## config.mk

```make
export PLATFORM = ihp-sg13g2
export DESIGN_NAME = bsg_fsb_node_boot_sequencer
export DESIGN_NICKNAME = d
export VERILOG_FILES = /design/src/rtl/bsg_fsb_pkg.sv /design/src/rtl/bsg_counter_clear_up.sv /design/src/rtl/bsg_fsb_node_boot_sequencer.sv
export SDC_FILE = /design/constraint.sdc
export NUM_CORES = 1
export LEC_CHECK = 0
export BUFFER_PORTS_ARGS = -buffer_cell sg13g2_buf_2
export CAP_MARGIN = 10
export CORE_AREA = 24 24 98 101
export DETAILED_ROUTE_END_ITERATION = 6
export DIE_AREA = 0 0 122 125
export MAX_ROUTING_LAYER = Metal4
export PLACE_DENSITY = 0.79
export SYNTH_ARGS = -nofsm -noshare
export SYNTH_HDL_FRONTEND = slang
export SYNTH_HIERARCHICAL = 1
export SYNTH_SLANG_ARGS = --single-unit
```

## constraint.sdc

```tcl
create_clock -name clk_i -period 1.8 [get_ports clk_i]
set_clock_uncertainty 0.15 [all_clocks]
set_input_delay 0.18 -clock clk_i [delete_from_list [all_inputs] [get_ports clk_i]]
set_output_delay 0.18 -clock clk_i [all_outputs]
set_load 0.005 [all_outputs]
```

## src/rtl/bsg_fsb_pkg.sv

```systemverilog
// Shared FSB packet layout and switch-command opcodes, plus the boot sequencer state encoding.
package bsg_fsb_pkg;

    typedef enum logic [6:0] {
        RNENABLE_CMD        = 7'h01,
        RNDISABLE_CMD       = 7'h02,
        RNDOWN_CMD          = 7'h03,
        RNRESET_ENABLE_CMD  = 7'h04,
        RNRESET_DISABLE_CMD = 7'h05
    } bsg_fsb_opcode_e;

    // Reference 80-bit layout (destid 4b); wider or narrower rings keep the same field order.
    typedef struct packed {
        logic [3:0]      destid;
        logic            cmd;
        bsg_fsb_opcode_e opcode;
        logic [67:0]     data;
    } bsg_fsb_pkt_s;

    typedef enum logic [2:0] {
        BOOT_IDLE,
        BOOT_RST_EN,
        BOOT_EN,
        BOOT_WAIT,
        BOOT_RST_DIS,
        BOOT_DONE
    } boot_state_e;

endpackage

```

## src/rtl/bsg_counter_clear_up.sv

```systemverilog
// Up counter with synchronous clear; holds the reset-hold count while the sequencer waits.
module bsg_counter_clear_up #(
    parameter int width_p = 4
) (
    input  logic               clk_i,
    input  logic               reset_i,
    input  logic               clear_i,
    input  logic               up_i,
    output logic [width_p-1:0] count_o
);

    always_ff @(posedge clk_i) begin
        if (reset_i || clear_i)
            count_o <= '0;
        else if (up_i)
            count_o <= count_o + width_p'(1);
    end

endmodule

```

## src/rtl/bsg_fsb_node_boot_sequencer.sv

```systemverilog
// Issues RESET_ENABLE, ENABLE, hold, RESET_DISABLE switch commands to each unmasked FSB node in id order.
module bsg_fsb_node_boot_sequencer
    import bsg_fsb_pkg::*;
#(
    parameter int width_p      = 80,
    parameter int id_width_p   = 4,
    parameter int num_nodes_p  = 4,
    parameter int reset_hold_p = 16
) (
    input  logic                   clk_i,
    input  logic                   reset_i,
    input  logic                   start_i,
    input  logic [num_nodes_p-1:0] node_mask_i,
    output logic                   v_o,
    output logic [width_p-1:0]     data_o,
    input  logic                   ready_i,
    output logic                   busy_o,
    output logic                   done_o
);

    localparam int idx_w = (num_nodes_p > 1) ? $clog2(num_nodes_p) : 1;
    localparam int cnt_w = (reset_hold_p > 1) ? $clog2(reset_hold_p) : 1;
    localparam int op_w  = $bits(bsg_fsb_opcode_e);

    typedef logic [idx_w-1:0] idx_t;

    boot_state_e            state_r, state_n;
    idx_t                   index_r, index_n, first_idx, next_idx;
    logic [num_nodes_p-1:0] mask_r, mask_n;
    logic                   empty_r, empty_n;
    logic                   v_r, busy_r, done_r;
    bsg_fsb_opcode_e        opcode_r, opcode_n;
    logic                   next_found, fire, clear_hold, up_hold;
    logic [cnt_w-1:0]       hold_cnt;

    bsg_counter_clear_up #(.width_p(cnt_w)) hold_counter (
        .clk_i   (clk_i),
        .reset_i (reset_i),
        .clear_i (clear_hold),
        .up_i    (up_hold),
        .count_o (hold_cnt)
    );

    // Lowest set bit of the incoming mask, and lowest set latched bit above the current index.
    always_comb begin
        first_idx  = '0;
        next_idx   = '0;
        next_found = 1'b0;
        for (int i = num_nodes_p - 1; i >= 0; i--) begin
            if (node_mask_i[i])
                first_idx = idx_t'(i);
            if (mask_r[i] && (i > int'(index_r))) begin
                next_idx   = idx_t'(i);
                next_found = 1'b1;
            end
        end
    end

    // NOTE: every signal gets a default first so no path through the case can infer a latch.
    always_comb begin
        state_n    = state_r;
        index_n    = index_r;
        mask_n     = mask_r;
        empty_n    = 1'b0;
        clear_hold = 1'b0;
        up_hold    = 1'b0;
        fire       = v_r & ready_i;
        case (state_r)
            BOOT_IDLE, BOOT_DONE: begin
                if (empty_r) begin
                    state_n = BOOT_DONE;
                end else if (start_i) begin
                    mask_n = node_mask_i;
                    if (|node_mask_i) begin
                        index_n = first_idx;
                        state_n = BOOT_RST_EN;
                    end else begin
                        // Empty mask: one quiet cycle with done cleared, then DONE.
                        state_n = BOOT_IDLE;
                        empty_n = 1'b1;
                    end
                end
            end
            BOOT_RST_EN: if (fire) state_n = BOOT_EN;
            BOOT_EN: begin
                if (fire) begin
                    if (reset_hold_p > 0) begin
                        state_n    = BOOT_WAIT;
                        clear_hold = 1'b1;
                    end else begin
                        state_n = BOOT_RST_DIS;
                    end
                end
            end
            BOOT_WAIT: begin
                up_hold = 1'b1;
                if (hold_cnt == cnt_w'(reset_hold_p - 1))
                    state_n = BOOT_RST_DIS;
            end
            BOOT_RST_DIS: begin
                if (fire) begin
                    if (next_found) begin
                        index_n = next_idx;
                        state_n = BOOT_RST_EN;
                    end else begin
                        state_n = BOOT_DONE;
                    end
                end
            end
            default: state_n = BOOT_IDLE;
        endcase

        case (state_n)
            BOOT_EN:      opcode_n = RNENABLE_CMD;
            BOOT_RST_DIS: opcode_n = RNRESET_DISABLE_CMD;
            default:      opcode_n = RNRESET_ENABLE_CMD;
        endcase
    end

    // NOTE: sequential state uses non-blocking assignments so every register samples pre-edge values.
    always_ff @(posedge clk_i) begin
        if (reset_i) begin
            state_r  <= BOOT_IDLE;
            index_r  <= '0;
            mask_r   <= '0;
            empty_r  <= 1'b0;
            v_r      <= 1'b0;
            busy_r   <= 1'b0;
            done_r   <= 1'b0;
            opcode_r <= RNRESET_ENABLE_CMD;
        end else begin
            state_r  <= state_n;
            index_r  <= index_n;
            mask_r   <= mask_n;
            empty_r  <= empty_n;
            v_r      <= (state_n == BOOT_RST_EN) || (state_n == BOOT_EN) || (state_n == BOOT_RST_DIS);
            busy_r   <= (state_n != BOOT_IDLE) && (state_n != BOOT_DONE);
            done_r   <= (state_n == BOOT_DONE);
            opcode_r <= opcode_n;
        end
    end

    always_comb begin
        data_o = '0;
        data_o[width_p-1 -: id_width_p]         = id_width_p'(index_r);
        data_o[width_p-id_width_p-1]            = 1'b1;
        data_o[width_p-id_width_p-2 -: op_w]    = opcode_r;
    end

    assign v_o    = v_r;
    assign busy_o = busy_r;
    assign done_o = done_r;

endmodule
```

Word-level counts from Yosys, hierarchy flattened

Cells that the tools add are included.
W data, S select, Z words.

Bits in registers: 24
Input port bits: 8
Output and inout bits: 83
Word-level logic and storage cells: 78

Add/sub/neg operators: 1
$lt $le $gt $ge: 3
Equal/unequal tests: 16
Multiplexer cells: 30
Bitwise operators: 4
Reductions and logical operators: 15

Operator list:

| kind                  | count |
|---|---|
| $mux W2               | 12 |
| $mux W3               | 7 |
| $pmux W3 S5           | 1 |
| $eq A3 B3 Y1 const B  | 4 |
| $ne A2 B2 Y1 const B  | 5 |
| $eq A3 B2 Y1 const B  | 3 |
| $mux W1               | 8 |
| $reduce_or A4 Y1      | 2 |
| $eq A3 B1 Y1 const B  | 2 |
| $pmux W3 S2           | 1 |
| $reduce_and A6 Y1     | 1 |
| $add A4 B1 Y4 const B | 1 |
| $eq A4 B4 Y1 const B  | 1 |
| $gt A2 B2 Y1 const A  | 2 |
| $logic_and A1 B1 Y1   | 4 |
| $pmux W2 S2           | 1 |
| $logic_not A3 Y1      | 1 |
| $logic_or A1 B1 Y1    | 3 |
| $ne A3 B3 Y1 const B  | 1 |
| $not A1 Y1            | 3 |
| $reduce_and A3 Y1     | 1 |
| $reduce_bool A3 Y1    | 1 |
| $gt A1 B2 Y1 const A  | 1 |
| $reduce_bool A2 Y1    | 1 |
| 2 further kinds       | 2 |

Logic depth before layout (Yosys ltp)

Word-level depth: 11
Depth in mapped cells: 7
Gate-level depth less buffers: 6

Hierarchy

The synthesis kept the hierarchy.

By module, submodules not included:

| module                      | times used | cells each | area each (µm²) | sequential area each (µm²) |
|---|---|---|---|---|
| bsg_fsb_node_boot_sequencer | 1          | 171        | 2041.1          | 685.8 |
| bsg_counter_clear_up        | 1          | 16         | 332.0           | 196.0 |

Worst setup path after synthesis

OpenSTA, ideal clock, no wires.

Path kind: register to register
Start point: register state_r[1]
End point: register busy_r (netlist: busy_o)
Arrival: 0.995 ns
Slack: 0.527 ns
Cell stages (with the launch flop): 7
Clock period less this slack: 1.273 ns
Cells stage by stage: dfrbpq_1 -> inv_1 -> nor4_2 -> nor4_1 -> o21ai_1 -> xnor2_1 -> a21oi_1

Word-level cells in the longest chain between the ends: 5

Ends and longest elaborated chain:

| what                                                      | RTL line                                                             | text |
|---|---|---|
| start: declaration                                        | bsg_fsb_node_boot_sequencer.sv:27                                    | `boot_state_e state_r, state_n;` |
| start signal: assignment                                  | bsg_fsb_node_boot_sequencer.sv:132                                   | `state_r <= state_n;` |
| $eq A3 B3 Y1, or another cell as far along                | bsg_fsb_node_boot_sequencer.sv:68                                    | `case (state_r)` |
| $reduce_or A2 Y1 / $mux W3 (equally long branches)        | bsg_fsb_node_boot_sequencer.sv:68, bsg_fsb_node_boot_sequencer.sv:70 |  |
| $pmux W3 S5 *                                             | bsg_fsb_node_boot_sequencer.sv:68                                    |  |
| $ne A3 B3 Y1 / $reduce_bool A3 Y1 (equally long branches) | bsg_fsb_node_boot_sequencer.sv:137                                   | `busy_r <= (state_n != BOOT_IDLE) && (state_n != BOOT_DONE);` |
| $logic_and A1 B1 Y1 *                                     | bsg_fsb_node_boot_sequencer.sv:137                                   |  |
| end signal: assignment                                    | bsg_fsb_node_boot_sequencer.sv:137                                   |  |
| end: declaration                                          | bsg_fsb_node_boot_sequencer.sv:31                                    | `logic v_r, busy_r, done_r;` |

Mark *: on every way between the ends. The rest lies on a longest branch, timed or not.
A chain may end at the register's enable or synchronous reset.

Worst setup path after layout

Same ends and word-level chain as after synthesis.

==> key figures <==
Yosys
  • Multiplexer area fraction after synthesis: 0%
  • Unique cell type count in the Yosys netlist: 30
  • XOR/XNOR Fraction of Synth Area: 4.28%
  • Post-Syn Area per Cell: 12.7 um2
  • Cells after Synth: 187
  • Main synth FF type: dfrbpq_1
  • Compound-gate portion of the synthesized area: 6.27%
  • Register area share after synthesis: 37.2%
  • Post-Syn Area: 2370 um2
  • Post-synth top area cell: dfrbpq_1
  • Synth Register Bits: 18
  • Share of the synthesized area in the top cell type: 37.2%
  • Main combinational cell family by area after synthesis: buffers and inverters
  • Synth area leaders: dfrbpq_1 37%, buf_1 24%, nand2_1 4.3%
  • Simple-Gate Fraction of Synth Area: 24.5%
  • YS warnings: 4

Setup path
  • WP data arrival: 1.43 ns
  • Critical path class: flip-flop to flip-flop
  • Crit path max-delay family: simple AND/OR/NAND/NOR gates
  • Crit. End Element: flip-flop
  • CP Data Required Time: 1.71 ns
  • Critical path's largest stage delay: 0.30 ns
  • Slowest cell on crit path: nor4_2
  • Setup crit start kind: flip-flop
  • Critical Path Fanout Max: 6
  • Worst-path cell chain: inv_1 > nor4_2 > nor4_1 > o21ai_1 > xnor2_1 > a21oi_1
  • Buffers and inverters on the worst path: 1

Drt
  • DRT Wirelength: 5260 um
  • DR vias/cell: 4.06
  • Drt wl/cell: 23.4 um
  • ANT nets after route: 0
  • DR vias: 914
  • Detailed Route Iter0 Violations: 36
  • Drt pass-1 iters: 4
  • DR DRC count: 0

Cells and area
  • Fin cells: 225
  • Area Overhead vs Synth: 12.8%
  • Ant diodes: 0
  • Nets: 233
  • Filler Cells Inserted: 331
  • Register Area: 882 um2
  • Final instance area: 2680 um2
  • Fraction of layout cells with a size suffix above 1: 12.4%
  • Area of the multi-input gates: 833 um2

Global routing
  • Gr usage total: 6.44%
  • Vias in the first global route: 984
  • Antenna violations before repair: 0
  • Total grt overflow: 0
  • Largest net degree at the start of global routing: 9
  • First-pass GRT wire length: 7260 um

Floorplanning
  • Core area: 5310 um2
  • Row count: 19
  • Starting Density: 44.7%
  • Well-Tap Cells: 0
  • Die Height: 125 um
  • Io pins: 91
  • Total die area: 15300 um2
  • Die width: 122 um

Power
  • Clock network power share: 21.7%
  • Pwr Total: 0.000927 W
  • Gate power share: 15.0%
  • Pwr Density: 346 nW/um2
  • Net Switching: 0.000195 W
  • Internal Power: 0.000732 W
  • Net Sw Frac: 21.0%
  • Leakage: 168 nW
  • Worst vdd ir: 2.86 mV
  • Sequential share of power: 63.3%

CTS
  • # resized after CTS: 0
  • Clk slew on worst S/H paths: 0.04 ns
  • Clk buf depth: 2
  • CTS Buf Count: 5
  • Clock latency on the worst-skew pair: 0.19 ns
  • Root buf cell: buf_4
  • # Post-CTS Setup Buffers: 0
  • Clock sink count: 18
  • CTS tree: built
  • CTS H-tree lvls: 2

STA
  • RSZ-0062 raised after global routing: no
  • Final hold violations: 0
  • Maximum clock frequency: 658 MHz
  • Setup violators final: 0
  • Fin crit period: 1.52 ns
  • Share of the clock period used by the worst path: 84.4%
  • Least-Margin Pin Slew: 0.302 ns
  • Max-fanout violation count: 0
  • Slew Viols, Final: 0
  • Worst slew margin: 88.0%
  • Final TNS setup: 0 ns

Placed design
  • # port buffers: 14
  • Routability cong.: 0.709
  • Post-placement cell count: 217
  • Post-DP HPWL: 4630 um
  • Dpl cell area: 2580 um2

Hold path
  • Hold crit path type: primary input to flip-flop

Flow run
  • Max-cap viol count: 0

Status
  • Status: finished, final reports clean
[tightest hold or removal path, stage by stage]
cell,delay [ns]
buf_2,0.07
nand2_1,0.04
a21oi_1,0.05
[kinds of logic after synthesis]
group / count (synthesis)
AO/OA/AOI/OAI: 16
XOR/XNOR: 7
buffers and inverters: 84
flip-flops: 18
other: 3
AND/OR/NAND/NOR: 59
[path summary, 6_finish.rpt]
| path | end | slack [ns] | cells after the start | start |
|---|---|---|---|---|
| max | busy_o | 0.28 | 6 | state_r[1] |
| min | mask_r[1] | 0.02 | 3 | node_mask_i[1] |
| max reg2reg | busy_o | 0.28 | 6 | state_r[1] |
| min reg2reg | mask_r[1] | 0.15 | 2 | mask_r[1] |
[timing repair]
action | 4_1_cts | 5_1_grt
setup endpoints to repair | 0 | 0
hold endpoints to repair | 1 | 0
hold buffers | 1 | 0
[synthesized netlist by cell type (2+ instances only)]
cell,number
inv_1,6
nor3_1,7
nand2b_1,5
xor2_1,5
a22oi_1,2
and4_1,3
a21oi_1,7
nor3_2,4
nand4_1,2
xnor2_1,2
and2_1,3
o21ai_1,7
nor2b_1,3
nand2_1,14
dfrbpq_1,18
nor2_1,6
tiehi,2
nand3_1,3
buf_1,77
[power groups by stage]
stage | Sequential [W] | Combinational (W) | Clock [W]
2_1_floorplan | 0.000591 | 0.000136 | 0
3_3_place_gp | 0.000592 | 0.000126 | 0
3_5_place_dp | 0.000593 | 0.000127 | 0
4_1_cts | 0.000587 | 0.000129 | 0.000208
5_1_grt | 0.000589 | 0.000159 | 0.000230
6_report | 0.000587 | 0.000139 | 0.000201
[routing by layer]
layer | share of wire (%) | global-route usage [%] | wire (um)
Metal3 | 47 | 7.88 | 2450
Metal2 | 52 | 11.1 | 2750
Metal4 | 1.0 | 0 | 54
Metal5 | 0 | - | 0
[placed cells by master (no fill, tap or decap)]
| cell type | count |
|---|---|
| nor2_2 | 1 |
| nand2_1 | 14 |
| nand4_1 | 2 |
| nor2b_1 | 3 |
| nor2b_2 | 1 |
| nand3b_1 | 1 |
| tielo | 75 |
| buf_1 | 3 |
| buf_4 | 5 |
| xnor2_1 | 2 |
| xor2_1 | 5 |
| nor4_2 | 1 |
| inv_1 | 8 |
| buf_2 | 14 |
| nand2_2 | 1 |
| or2_1 | 1 |
| nand2b_1 | 5 |
| nor2_1 | 6 |
| nor3_1 | 7 |
| and2_1 | 3 |
| nor3_2 | 4 |
| a21oi_1 | 7 |
| nand3_1 | 3 |
| tiehi | 19 |
| dfrbpq_1 | 18 |
| and4_1 | 3 |
| nor4_1 | 1 |
| dlygate4sd3_1 | 1 |
| a22oi_1 | 2 |
| or3_1 | 1 |
| o21ai_1 | 7 |
| nand2b_2 | 1 |
[area by class of cell]
class	count	share of cell area, %
tie cells	94	25.5
repair buffers	18	6.17
inverters	6	1.22
flip-flops and latches	18	32.9
multi-input cells	82	31.1
clock inverters	2	0.407
clock buffers	5	2.71
[per-stage QoR]
step           hold slack [ns]  utilization [%]  setup WS (ns)
5_1_grt                 0.0275             50.4          0.190
6_report                0.0221             50.4          0.281
3_5_place_dp             0.147             48.6          0.302
4_1_cts                 0.0161             50.4          0.288
2_1_floorplan           0.0843                -          0.527
3_3_place_gp             0.147             48.6          0.321
[state kept, by name, summed over array words and instances (netlist names)]
name                  cells
index_r                   2
mask_r                    3
opcode_r                  2
v_o                       1
busy_o                    1
hold_counter/count_o      4
done_o                    1
state_r                   3
empty_r                   1
No activity file was read; power rests on OpenSTA's default activity.
